--- config.mk ---
export PLATFORM = ihp-sg13g2
export DESIGN_NAME = mux2_arbiter
export DESIGN_NICKNAME = d
export VERILOG_FILES = /design/src/rtl/mux2_arbiter.sv
export SDC_FILE = /design/constraint.sdc
export NUM_CORES = 1
export LEC_CHECK = 0
export ABC_AREA = 1
export ABC_CLOCK_PERIOD_IN_PS = 1900
export BUFFER_PORTS_ARGS = -buffer_cell sg13g2_buf_2
export CAP_MARGIN = 5
export CORE_UTILIZATION = 25
export CTS_BUF_LIST = sg13g2_buf_2
export DETAILED_ROUTE_END_ITERATION = 16
export GPL_ROUTABILITY_DRIVEN = 0
export GPL_TIMING_DRIVEN = 0
export HOLD_SLACK_MARGIN = 0.15
export PLACE_DENSITY_LB_ADDON = 0.15
export SETUP_SLACK_MARGIN = 0.15
export SYNTH_ARGS = -nofsm -noshare
export SYNTH_HDL_FRONTEND = slang
export SYNTH_SLANG_ARGS = --single-unit
--- constraint.sdc ---
create_clock -name clk -period 1.9 [get_ports clk]
set_input_delay 0.285 -clock clk [delete_from_list [all_inputs] [get_ports clk]]
set_output_delay 0.285 -clock clk [all_outputs]
set_load 0.05 [all_outputs]
--- src/rtl/mux2_arbiter.sv ---
// Two-requester round-robin arbiter driving a shared output mux, with a
// per-grant burst limit that only applies while the other requester waits.
module mux2_arbiter #(
  parameter int WIDTH = 1,
  parameter int BURST = 4
) (
  input  logic             clk,
  input  logic             rst,
  input  logic             req0,
  input  logic             req1,
  input  logic [WIDTH-1:0] d0,
  input  logic [WIDTH-1:0] d1,
  input  logic             out_ready,
  output logic [WIDTH-1:0] z,
  output logic             out_valid,
  output logic             sel,
  output logic             gnt0,
  output logic             gnt1,
  output logic [3:0]       beats
);

  typedef enum logic [1:0] {IDLE = 2'd0, G0 = 2'd1, G1 = 2'd2} state_t;

  state_t     state_reg, state_next;
  logic       sel_reg, sel_next;
  logic [3:0] beats_reg, beats_next;
  logic       last_served_reg, last_served_next;

  logic owner;      // index of the requester currently granted
  logic own_req;
  logic other_req;
  logic beat;

  always_ff @(posedge clk) begin
    if (rst) begin
      state_reg       <= IDLE;
      sel_reg         <= 1'b0;
      beats_reg       <= 4'd0;
      last_served_reg <= 1'b1;
    end else begin
      state_reg       <= state_next;
      sel_reg         <= sel_next;
      beats_reg       <= beats_next;
      last_served_reg <= last_served_next;
    end
  end

  assign owner     = (state_reg == G1);
  assign own_req   = owner ? req1 : req0;
  assign other_req = owner ? req0 : req1;
  assign beat      = out_valid & out_ready;

  always_comb begin
    state_next       = state_reg;
    sel_next         = sel_reg;
    beats_next       = beats_reg;
    last_served_next = last_served_reg;
    case (state_reg)
      IDLE: begin
        // On a tie, the requester not served last time wins.
        if (req0 && (!req1 || last_served_reg)) begin
          state_next = G0;
          sel_next   = 1'b0;
          beats_next = 4'd0;
        end else if (req1) begin
          state_next = G1;
          sel_next   = 1'b1;
          beats_next = 4'd0;
        end
      end
      G0, G1: begin
        if (!own_req) begin
          // Release: hand over directly, or fall back to IDLE keeping sel.
          beats_next       = 4'd0;
          last_served_next = owner;
          if (other_req) begin
            state_next = owner ? G0 : G1;
            sel_next   = ~owner;
          end else begin
            state_next = IDLE;
          end
        end else if (beat) begin
          if (beats_reg == 4'(BURST - 1)) begin
            beats_next = 4'd0;
            if (other_req) begin
              state_next       = owner ? G0 : G1;
              sel_next         = ~owner;
              last_served_next = owner;
            end
          end else begin
            beats_next = beats_reg + 4'd1;
          end
        end
      end
      default: state_next = IDLE;
    endcase
  end

  always_comb begin
    gnt0      = (state_reg == G0);
    gnt1      = (state_reg == G1);
    out_valid = (gnt0 & req0) | (gnt1 & req1);
    sel       = sel_reg;
    beats     = beats_reg;
    z         = sel_reg ? d1 : d0;
  end

endmodule

[Word level (Yosys, flattened, before mapping)]
Cells that the tools add are included.
Storage, ports and cells
  register bits: 8
Operators by class
  $add $sub $neg: 1
  eq/ne operators: 10
  mux-type cells: 29
  bitwise gates (word level): 5
  reductions and logical operators: 10
Operators by type and width (count)
  2-to-1 mux 4 bit: 5
  2-to-1 mux 2 bit: 8
  2-to-1 mux 1 bit: 13
  inequality test 3 bit, second input constant: 4
  AND reduction 4 bit: 3
  case mux 4 bit (2 select lines): 1
  inequality test 2 x 1 -> 1 bit, second input constant: 3
  adder 4 x 1 -> 4 bit, second input constant: 1
  == test 4 x 2 -> 1 bit, second input constant: 1
  case mux 2 bit (2 select lines): 1
  AND 1 bit: 3
  AND reduction 3 bit: 1
  == test 2 x 1 -> 1 bit, second input constant: 1
  == test 2 bit, second input constant: 1
  logical NOT 2 bit: 1
  case mux 1 bit (2 select lines): 1
  nonzero test 2 bit: 1
  OR reduction 2 bit: 1
  logical AND 1 bit: 1
  logical NOT 1 bit: 1
  logical OR 1 bit: 1
  NOT 1 bit: 1
  bitwise OR 1 bit: 1

[Depth between registers and ports, before layout]
Gate-level depths: netlist of run 1.
  word-level depth: 7
  depth in mapped cells: 10
  depth with buffers taken out: 10

[Least setup slack after synthesis of run 1]
No wires, ideal clock.
  path kind: input -> register
  start point: in req1
  end point: reg sel_reg (netlist: sel)
  setup time: 120 ps
  data arrival time: 1030 ps
  path slack: 750 ps
  stages: 8
  buffers on the path: 0
  path through: nand3_1 > nand2_2 > nand2_2 > nand3_1 > nand3_1 > nor2b_1 > nor2b_1 > nor2_1
RTL lines
  start: declaration: RTL line 10  | input logic req1,
  AND 1 bit: RTL line 102  | out_valid = (gnt0 & req0) | (gnt1 & req1);
  bitwise OR 1 bit: RTL line 102
  named net out_valid: RTL line 15  | output logic out_valid,
  AND 1 bit: RTL line 51  | assign beat = out_valid & out_ready;
  inequality test 3 bit (no line)
  AND reduction 4 bit (no line)
  end signal: assignment: RTL line 42  | sel_reg <= sel_next;
  end: declaration: RTL line 25  | logic sel_reg, sel_next;
The timed path passes the listed nets, and every way through them passes these cells. The select of a mux whose other input is x is not followed.
A chain may end at the register's enable or synchronous reset.

[Final worst setup path of run 1]
  start point: reg state_reg[1]
  end point: reg sel_reg (netlist: sel)
Between the ends
  cells in the longest elaborated chain, start to end: 7
Ends and longest elaborated chain
  start: declaration: RTL line 24  | state_t state_reg, state_next;
  start signal: assignment: RTL line 41  | state_reg <= state_next;
  == test 2 bit: RTL line 48, 58, 101
  2-to-1 mux 1 bit / NOT 1 bit (equally long branches): RTL line 50, 78, 87
  2-to-1 mux 1 bit: RTL line 76, 85
  2-to-1 mux 1 bit: RTL line 83  | if (beats_reg == 4'(BURST - 1)) begin
  2-to-1 mux 1 bit: RTL line 82  | end else if (beat) begin
  2-to-1 mux 1 bit: RTL line 72  | if (!own_req) begin
  case mux 1 bit (2 select lines): RTL line 58  | case (state_reg)
Parallel ways exist; a longest one is shown, timed or not. The select of a mux whose other input is x is not followed.

==> flow_summary_export.csv, run 1 <==
group,metric,value,unit
yosys,ys_warn_count,1,
yosys,synth_common_cells,"nand2_1 (23), nor2_1 (12), inv_1 (11)",
sta,hold_viol,0,
run_status,outcome,"completed",
floorplanning,n_tap_cell,0,
yosys,ys_seq_area_frac,0.358,
yosys,yosys_register_bits,8,
clocking,cts.sinks,8,
detailed_routing,vias,616,
power,p_sw_frac,0.406,
worst_setup_path,cp_max_fo,6,
min_path,min_from,"rst",
grt,grt_pass1_vias,607,
worst_setup_path,cp_data_required_time,1.94,ns
final_layout,layout.nets,127,
detailed_routing,dr.first_iter.drc_count,18,
floorplanning,row_count,17,
sta,worst_clock_skew,0.00265,ns
clocking,cts_buffers,3,
detailed_routing,post-route-drc-count,0,
yosys,synth_cell_types,19,
yosys,yosysTopAreaCell,"dfrbpq_1",
power,power,0.000690,W
final_layout,area_growth,19.6,%
final_layout,design_area,0.00131,mm2
clocking,cts_tree,"done",
yosys,ys_top_cells_by_area,"dfrbpq_1 (36%), nand2_1 (15%), nor2_1 (8.0%), a21oi_1 (7.5%), nand3_1 (7.5%)",
power,p_leak,181,nW
clocking,clkTransAtPathRegs,0.05,ns
placed_design,portBuffers,15,
sta,slew-limit-headroom,0.913,
clocking,hold_buffers,0,
sta,setup_tns,0,ns
worst_setup_path,r2r_start,"state_reg[1]",
detailed_routing,drtAntennaViolNets,0,
placed_design,hpwl,1.76,mm
yosys,syn-cell-area,0.00109,mm2
floorplanning,start_util,0.259,
floorplanning,ios,16,
yosys,synth_cells,93,
yosys,syn_area_per_cell,11.8,um2
sta,tightest_slew,0.217,ns
sta,rsz0062_at_grt,"false",
power,power_frac_seq,0.432,
final_layout,largest_reg_flops,4,
power,clkPwrFrac,0.102,
placed_design,pre_cts_ws,0.562,ns
clocking,clk_latency,0.16,ns
final_layout,multiInputGateArea,624,um2
worst_setup_path,crit_type,"reg2reg",
detailed_routing,vias_per_cell,5.22,
power,internal-power,0.000410,W
grt,grt_max_degree,7,
final_layout,drive_above_1_share,0.186,
floorplanning,core_area,0.00423,mm2
sta,setup_violations,0,
worst_setup_path,cp-end-kind,"flop",
min_path,hold_class,"in2reg",
sta,fin_crit,1.26,ns
sta,clock.fmax,797,MHz
clocking,htree_levels,1,
power,power.density,527,mW/mm2
grt,grt_pass1_wl,3.56,mm
clocking,cts_root_buf,"buf_2",
floorplanning,die_w,101,um
detailed_routing,routed_wl,2.15,mm
sta,maxSlewViolCount,0,
run,drv_cap,0,
clocking,cts_setup_buffers,0,
power,ir_drop,5.40,mV
yosys,synth.most_common_cell,"nand2_1",
detailed_routing,drtPass1Iterations,4,
power,power_switching,0.000280,W
clocking,post_cts_resized,0,
worst_setup_path,startpoint_type,"flop",
placed_design,dpl-instance-area,0.00128,mm2
final_layout,num-fill-cells,317,
floorplanning,dieArea,0.0102,mm2
grt,gr-usage-all-layers,0.0314,
worst_setup_path,startpoint,"state_reg[1]",
grt,overflow,0,
worst_setup_path,crit_arrival,1.29,ns
grt,antenna_found_initial,0,
sta,fin_ws,0.645,ns
yosys,yosysTopAreaCellShare,0.358,
power,pwr-share-comb,0.466,
clocking,cts.path.max_buffers,2,
yosys,synthFlopType,"dfrbpq_1",
floorplanning,die-height,101,um
sta,min_period_over_period,0.661,
final_layout,ff_latch_area,392,um2
final_layout,n_antenna_cell,0,
sta,drv_fanout,0,
detailed_routing,wl_per_cell,18.3,um
placed cells by master (no fill, tap or decap):
master    instances
nand3_1           9
nor2_1           12
nand2_1          23
xor2_1            1
inv_1            11
mux2_1            1
nand4_1           3
nand2_2           3
nand2b_1          1
buf_2            18
and2_1            1
nor3_1            1
xnor2_1           1
inv_4             1
o21ai_1           2
a21oi_1           9
dfrbpq_1          8
nand3b_1          1
nor2b_1           4
tiehi             8
critical path, stage by stage (launching register included):
cell and delay, ns:
dfrbpq_1 0.25, nand3_1 0.19, nand2_2 0.10, nand2_2 0.06, nand3_1 0.10, nand3_1 0.23
nor2b_1 0.11, nor2b_1 0.05, nor2_1 0.06
cell families after synthesis:
kind of cell           count (synthesis)  share of synthesized area
multiplexers                           1                     0.0166
flip-flops                             8                      0.358
AO/OA/AOI/OAI                         11                     0.0912
buffers and inverters                 12                     0.0647
XOR/XNOR                               2                     0.0265
AND/OR/NAND/NOR                       58                      0.436
other                                  1                    0.00663
power groups by stage:
stage	sequential, W	combinational [W]	clock (W)
global placement	0.000302	0.000324	0
detailed placement	0.000302	0.000324	0
global route	0.000302	0.000362	0.0000874
floorplan	0.000315	0.000231	0
finish	0.000298	0.000321	0.0000705
CTS	0.000298	0.000326	0.0000774
metal layers:
layer	vias up	track usage	wire, um
Metal1	348	-	-
Metal5	-	0	0
Metal4	0	0	34
Metal3	5	0.0460	909
Metal2	263	0.0851	1210
through the flow:
step	utilization	hold WS, ns	instances
floorplan	-	0.289	100
global placement	0.303	0.312	115
detailed placement	0.303	0.320	115
CTS	0.310	0.269	118
global route	0.310	0.265	118
finish	0.310	0.277	118
cell type report:
| cell class | count | area share |
|---|---|---|
| Clock buffer | 3 | 0.0208 |
| Inverter | 12 | 0.0541 |
| Multi-Input combinational cell | 72 | 0.477 |
| Sequential cell | 8 | 0.300 |
| Tie cell | 8 | 0.0444 |
| Timing Repair Buffer | 15 | 0.104 |
final timing paths:
path / endpoint / depth (start not counted) / slack (ns)
setup / recovery: sel / 8 / 0.64
hold / removal: beats[3] / 2 / 0.28
setup reg to reg: sel / 8 / 0.64
hold reg to reg: last_served_reg / 2 / 0.33
Power figures use the tool's default switching activity.
==> run 2, diff against run 1 <==
--- a/config.mk
+++ b/config.mk
@@ -5,8 +5,8 @@
 export SDC_FILE = /design/constraint.sdc
 export NUM_CORES = 1
 export LEC_CHECK = 0
-export ABC_AREA = 1
-export ABC_CLOCK_PERIOD_IN_PS = 1900
+export ABC_AREA = 0
+export ABC_CLOCK_PERIOD_IN_PS = 1250
 export BUFFER_PORTS_ARGS = -buffer_cell sg13g2_buf_2
 export CAP_MARGIN = 5
 export CORE_UTILIZATION = 25
==> constraint.sdc (replaced) <==
create_clock -name clk -period 1.25 [get_ports clk]
set_input_delay 0.1875 -clock clk [delete_from_list [all_inputs] [get_ports clk]]
set_output_delay 0.1875 -clock clk [all_outputs]
set_load 0.05 [all_outputs]
==> flow_summary_export.csv, run 2 <==
group,metric,value,unit
run_status,outcome,"completed",
detailed_routing,vias_per_cell,5.99,
grt,grt_max_degree,9,
clocking,cts_tree,"done",
floorplanning,die_w,104,um
yosys,synth.most_common_cell,"o21ai_1",
yosys,syn_area_per_cell,13.8,um2
clocking,hold_buffers,0,
sta,setup_tns,0,ns
sta,drv_fanout,0,
clocking,clkTransAtPathRegs,0.06,ns
power,ir_drop,1.54,mV
yosys,syn-cell-area,0.00119,mm2
clocking,clk_latency,0.16,ns
floorplanning,row_count,17,
worst_setup_path,startpoint_type,"flop",
worst_setup_path,cp-end-kind,"primary output",
detailed_routing,routed_wl,2.91,mm
yosys,ys_warn_count,1,
power,power.density,393,mW/mm2
clocking,htree_levels,1,
sta,tightest_slew,0.196,ns
final_layout,drive_above_1_share,0.260,
worst_setup_path,r2r_setup_slack,0.20,ns
worst_setup_path,crit_arrival,0.86,ns
yosys,yosys_register_bits,8,
clocking,cts.sinks,8,
detailed_routing,drtAntennaViolNets,0,
grt,grt_pass1_vias,738,
worst_setup_path,path_delay_family,"buffers and inverters",
clocking,cts_buffers,3,
floorplanning,dieArea,0.0108,mm2
worst_setup_path,r2r_start,"state_reg[1]",
grt,grt_pass1_wl,4.60,mm
min_path,hold_class,"in2reg",
sta,min_period_over_period,0.837,
yosys,ys_seq_area_frac,0.330,
yosys,synth_cells,86,
grt,antenna_found_initial,0,
min_path,hold_end,"beats[0]",
worst_setup_path,cp_slowest_cell,"dfrbpq_2",
clocking,cts_root_buf,"buf_2",
final_layout,mostFrequentLayoutCells,"buf_2 (18), buf_1 (12), o21ai_1 (11), inv_1 (8), tiehi (8)",
worst_setup_path,cp_max_fo,4,
detailed_routing,post-route-drc-count,0,
final_layout,final_common_cell,"buf_2",
sta,maxSlewViolCount,0,
grt,overflow,0,
yosys,ys_top_cells_by_area,"dfrbpq_1 (33%), o21ai_1 (8.4%), buf_8 (6.0%), nand4_1 (5.5%), nor3_1 (5.3%)",
worst_setup_path,crit_chain,"buf_8 -> buf_16 -> nand3b_1 -> and2_2 -> inv_4 -> buf_16",
power,p_leak,181,nW
floorplanning,ios,16,
floorplanning,start_util,0.269,
detailed_routing,wl_per_cell,22.9,um
sta,slew-limit-headroom,0.922,
yosys,synth_common_cells,"o21ai_1 (11), dfrbpq_1 (8), inv_1 (8)",
placed_design,hpwl,2.11,mm
yosys,synthFlopType,"dfrbpq_1",
sta,rsz0062_at_grt,"true",
detailed_routing,vias,761,
floorplanning,core_area,0.00441,mm2
worst_setup_path,worst-path-buf-inv,4,
floorplanning,n_tap_cell,0,
detailed_routing,dr.first_iter.drc_count,70,
worst_setup_path,cp_data_required_time,1.06,ns
worst_setup_path,crit_top_cell,"buf_16",
min_path,hold_depth,2,
final_layout,area_growth,36.6,%
min_path,min_from,"rst",
yosys,synth_cell_types,24,
worst_setup_path,r2r-end,"beats[3]",
final_layout,layout.nets,136,
detailed_routing,drtPass1Iterations,4,
floorplanning,die-height,104,um
sta,fin_crit,1.05,ns
sta,worst_clock_skew,0.00390,ns
worst_setup_path,slowest_delay,0.20,ns
yosys,yosysTopAreaCell,"dfrbpq_1",
worst_setup_path,crit_type,"reg2out",
sta,clock.fmax,956,MHz
sta,hold_viol,0,
final_layout,n_antenna_cell,0,
grt,gr-usage-all-layers,0.0389,
final_layout,largest_reg_flops,4,
worst_setup_path,reg2reg_depth,7,
yosys,yosysTopAreaCellShare,0.330,
sta,setup_violations,0,
placed_design,portBuffers,13,
run,drv_cap,0,
sta,hold-worst-slack,0.199,ns
clocking,cts.path.max_buffers,2,
[run 2: cell count changes in the layout (fill, tap and decap cells not counted), moves of 5 or more]
cell / previous run / this run
nand2_1: 23 / 6
buf_1: 0 / 12
nor2_1: 12 / 2
o21ai_1: 2 / 11
nand3_1: 9 / 2
a21oi_1: 9 / 4
nor3_1: 1 / 6
[run 2: what timing repair did]
action	in CTS	in global routing
setup buffers	6	8
gates resized for setup	8	7
pin swaps	1	4
endpoints found under the setup margin	7	8
gates cloned	0	0
[run 2: how the worst max path moves through the flow]
stage                              end    startpoint  depth (start not counted)
after floorplan           state_reg[1]      beats[0]                          4
final                        out_valid  state_reg[1]                          6
after CTS                    out_valid  state_reg[0]                          5
after global routing         out_valid  state_reg[0]                          5
after global placement    state_reg[0]      beats[0]                          4
after detailed placement     out_valid          req0                          6
[run 2: routing by layer]
metal / vias to the layer above / routed length (um) / global-route usage
Metal2: 350 / 1500 / 0.104
Metal3: 17 / 1340 / 0.0579
Metal5: - / 0 / 0
Metal1: 394 / - / -
Metal4: 0 / 71 / 0
[run 2: area by class of cell]
type | instances | area [um2]
Tie cell | 8 | 58.1
Buffer | 3 | 70.8
Clock buffer | 3 | 27.2
Multi-Input combinational cell | 64 | 670
Sequential cell | 8 | 394
Fill cell | 309 | 2790
Timing Repair Buffer | 31 | 343
Inverter | 10 | 61.7
[run 2: logic make-up (layout without fill, tap and decap cells)]
family,count (synthesis),after routing,share of synthesized area
simple gates,40,40,0.334
flops,8,8,0.330
mux,1,1,0.0153
other cells,1,8,0.00611
compound gates,23,23,0.203
buf+inv,13,47,0.111
[run 2: report_power, final]
group	switching, W	internal, W
sequential	0.00000616	0.000354
clock	0.0000642	0.0000477
combinational	0.0000900	0.0000751
total	0.000160	0.000477
[run 2: per-stage QoR]
stage                     cell area [um2]  utilization  cells  power, W  setup slack (ns)
final                                1620        0.368    127  0.000638             0.204
after global placement               1360        0.308    106  0.000495             0.188
after global routing                 1620        0.368    127  0.000669             0.119
after detailed placement             1390        0.314    110  0.000499             0.102
after floorplan                      1240            -     93  0.000462             0.173
after CTS                            1490        0.339    119  0.000625             0.178
==> run 3, diff against run 2 <==
--- a/config.mk
+++ b/config.mk
@@ -6,7 +6,7 @@
 export NUM_CORES = 1
 export LEC_CHECK = 0
 export ABC_AREA = 0
-export ABC_CLOCK_PERIOD_IN_PS = 1250
+export ABC_CLOCK_PERIOD_IN_PS = 1100
 export BUFFER_PORTS_ARGS = -buffer_cell sg13g2_buf_2
 export CAP_MARGIN = 5
 export CORE_UTILIZATION = 25
==> constraint.sdc (replaced) <==
create_clock -name clk -period 1.1 [get_ports clk]
set_input_delay 0.165 -clock clk [delete_from_list [all_inputs] [get_ports clk]]
set_output_delay 0.165 -clock clk [all_outputs]
set_load 0.05 [all_outputs]
==> flow_summary_export.csv, run 3 (synthesized netlist as in run 2, its figures left out) <==
group,metric,value,unit
sta,maxSlewViolCount,0,
placed_design,dpl-instance-area,0.00140,mm2
grt,gr-usage-all-layers,0.0409,
worst_setup_path,reg2reg_depth,9,
sta,setup_tns,0,ns
power,p_sw_frac,0.251,
clocking,clk_latency,0.17,ns
clocking,cts_tree,"done",
worst_setup_path,r2r_start,"state_reg[1]",
floorplanning,core_area,0.00441,mm2
worst_setup_path,crit_type,"reg2reg",
floorplanning,n_tap_cell,0,
clocking,cts.sinks,8,
power,pwr-share-comb,0.265,
sta,drv_fanout,0,
clocking,htree_levels,1,
final_layout,layout.nets,141,
clocking,clkTransAtPathRegs,0.06,ns
worst_setup_path,cp_data_required_time,1.14,ns
clocking,cts.path.max_buffers,2,
final_layout,utilization,0.393,
sta,clock.fmax,953,MHz
power,clkPwrFrac,0.199,
final_layout,final_common_cell,"buf_2",
power,power_frac_seq,0.536,
final_layout,design_area,0.00173,mm2
sta,setup_violations,0,
final_layout,largest_reg_flops,4,
final_layout,mostFrequentLayoutCells,"buf_2 (17), buf_1 (16), o21ai_1 (11), tiehi (8)",
detailed_routing,wl_per_cell,22.0,um
worst_setup_path,r2r_setup_slack,0.05,ns
final_layout,area_growth,45.8,%
sta,tightest_slew,0.165,ns
placed_design,pre_cts_ws,-0.0363,ns
placed_design,hpwl,2.08,mm
floorplanning,dieArea,0.0108,mm2
floorplanning,start_util,0.269,
detailed_routing,vias,781,
grt,antenna_found_initial,0,
grt,overflow,0,
worst_setup_path,cp_max_fo,4,
detailed_routing,drtAntennaViolNets,0,
detailed_routing,post-route-drc-count,0,
grt,grt_max_degree,9,
worst_setup_path,crit_arrival,1.09,ns
grt,grt_pass1_wl,4.73,mm
floorplanning,row_count,17,
worst_setup_path,crit_top_cell,"buf_1",
worst_setup_path,cp-end-kind,"flop",
clocking,cts_root_buf,"buf_2",
detailed_routing,drtPass1Iterations,5,
final_layout,drive_above_1_share,0.308,
run_status,outcome,"completed",
final_layout,n_antenna_cell,0,
floorplanning,die-height,104,um
power,power_switching,0.000193,W
worst_setup_path,r2r-end,"beats[3]",
floorplanning,ios,16,
detailed_routing,vias_per_cell,5.87,
sta,fin_crit,1.05,ns
sta,fin_ws,0.0511,ns
power,p_leak,180,nW
power,power.density,442,mW/mm2
sta,min_period_over_period,0.954,
worst_setup_path,slowest_delay,0.21,ns
min_path,min_from,"rst",
sta,worst_clock_skew,0.00220,ns
worst_setup_path,startpoint_type,"flop",
detailed_routing,dr.first_iter.drc_count,71,
min_path,hold_depth,2,
min_path,hold_class,"in2reg",
floorplanning,die_w,104,um
placed_design,portBuffers,13,
sta,hold_viol,0,
worst_setup_path,cp_slowest_cell,"dfrbpq_2",
power,internal-power,0.000574,W
grt,grt_pass1_vias,767,
sta,rsz0062_at_grt,"true",
clocking,cts_buffers,3,
power,ir_drop,3.05,mV
min_path,hold_end,"beats[0]",
run,drv_cap,0,
worst_setup_path,crit_chain,"buf_8 -> buf_16 -> nand3b_1 -> buf_1 -> buf_1 -> buf_2 -> a22oi_1 -> nor3_1 -> o21ai_1",
sta,slew-limit-headroom,0.934,
detailed_routing,routed_wl,2.93,mm
run 3: critical path: cells and delay by family, from the launching register on:
family	cells	cell delay (ns)
buffers and inverters	5	0.38
DFF	1	0.21
AOI/OAI and AO/OA	2	0.18
and+or+nand+nor	2	0.15
run 3: worst max-delay path by stage:
stage,from,endpoint,slack [ns]
2_1_floorplan,beats[0],sel,0.16
3_3_place_gp,beats[2],state_reg[0],0.10
3_5_place_dp,state_reg[1],out_valid,-0.04
4_1_cts,state_reg[1],out_valid,0.06
5_1_grt,state_reg[1],beats[3],-0.03
6_report,state_reg[1],beats[3],0.05
run 3: layout make-up:
| cell class | instances | area (um2) |
|---|---|---|
| flip-flops and latches | 8 | 401 |
| inverters | 10 | 67.1 |
| clock buffers | 4 | 36.3 |
| multi-input cells | 64 | 673 |
| repair buffers | 36 | 426 |
| tie cells | 8 | 58.1 |
| plain buffers | 3 | 70.8 |
| fillers | 284 | 2680 |
run 3: power groups by stage:
stage | Clock, W | Sequential (W) | Combinational [W]
2_1_floorplan | 0 | 0.000427 | 0.0000989
3_3_place_gp | 0 | 0.000419 | 0.000146
3_5_place_dp | 0 | 0.000416 | 0.000152
4_1_cts | 0.000160 | 0.000410 | 0.000191
5_1_grt | 0.000171 | 0.000412 | 0.000221
6_report | 0.000152 | 0.000411 | 0.000203
run 3: repair_timing:
action / CTS / global route
hold buffers: 0 / 1
setup buffers: 16 / 2
pin swaps: 5 / 3
hold endpoints to repair: 0 / 1
setup endpoints to repair: 11 / 10
gates resized for setup: 18 / 7
run 3: through the flow:
step	instances	hold slack (ns)	power (W)
floorplan	93	0.218	0.000526
CTS	130	0.151	0.000760
detailed placement	110	0.312	0.000568
global route	133	0.164	0.000803
global placement	106	0.308	0.000564
finish	133	0.168	0.000767
run 3: layer usage:
layer,wire (um),GRT usage,up-vias
Metal5,0,0,-
Metal4,80,0,0
Metal3,1370,0.0653,17
Metal2,1480,0.103,358
Metal1,-,-,406
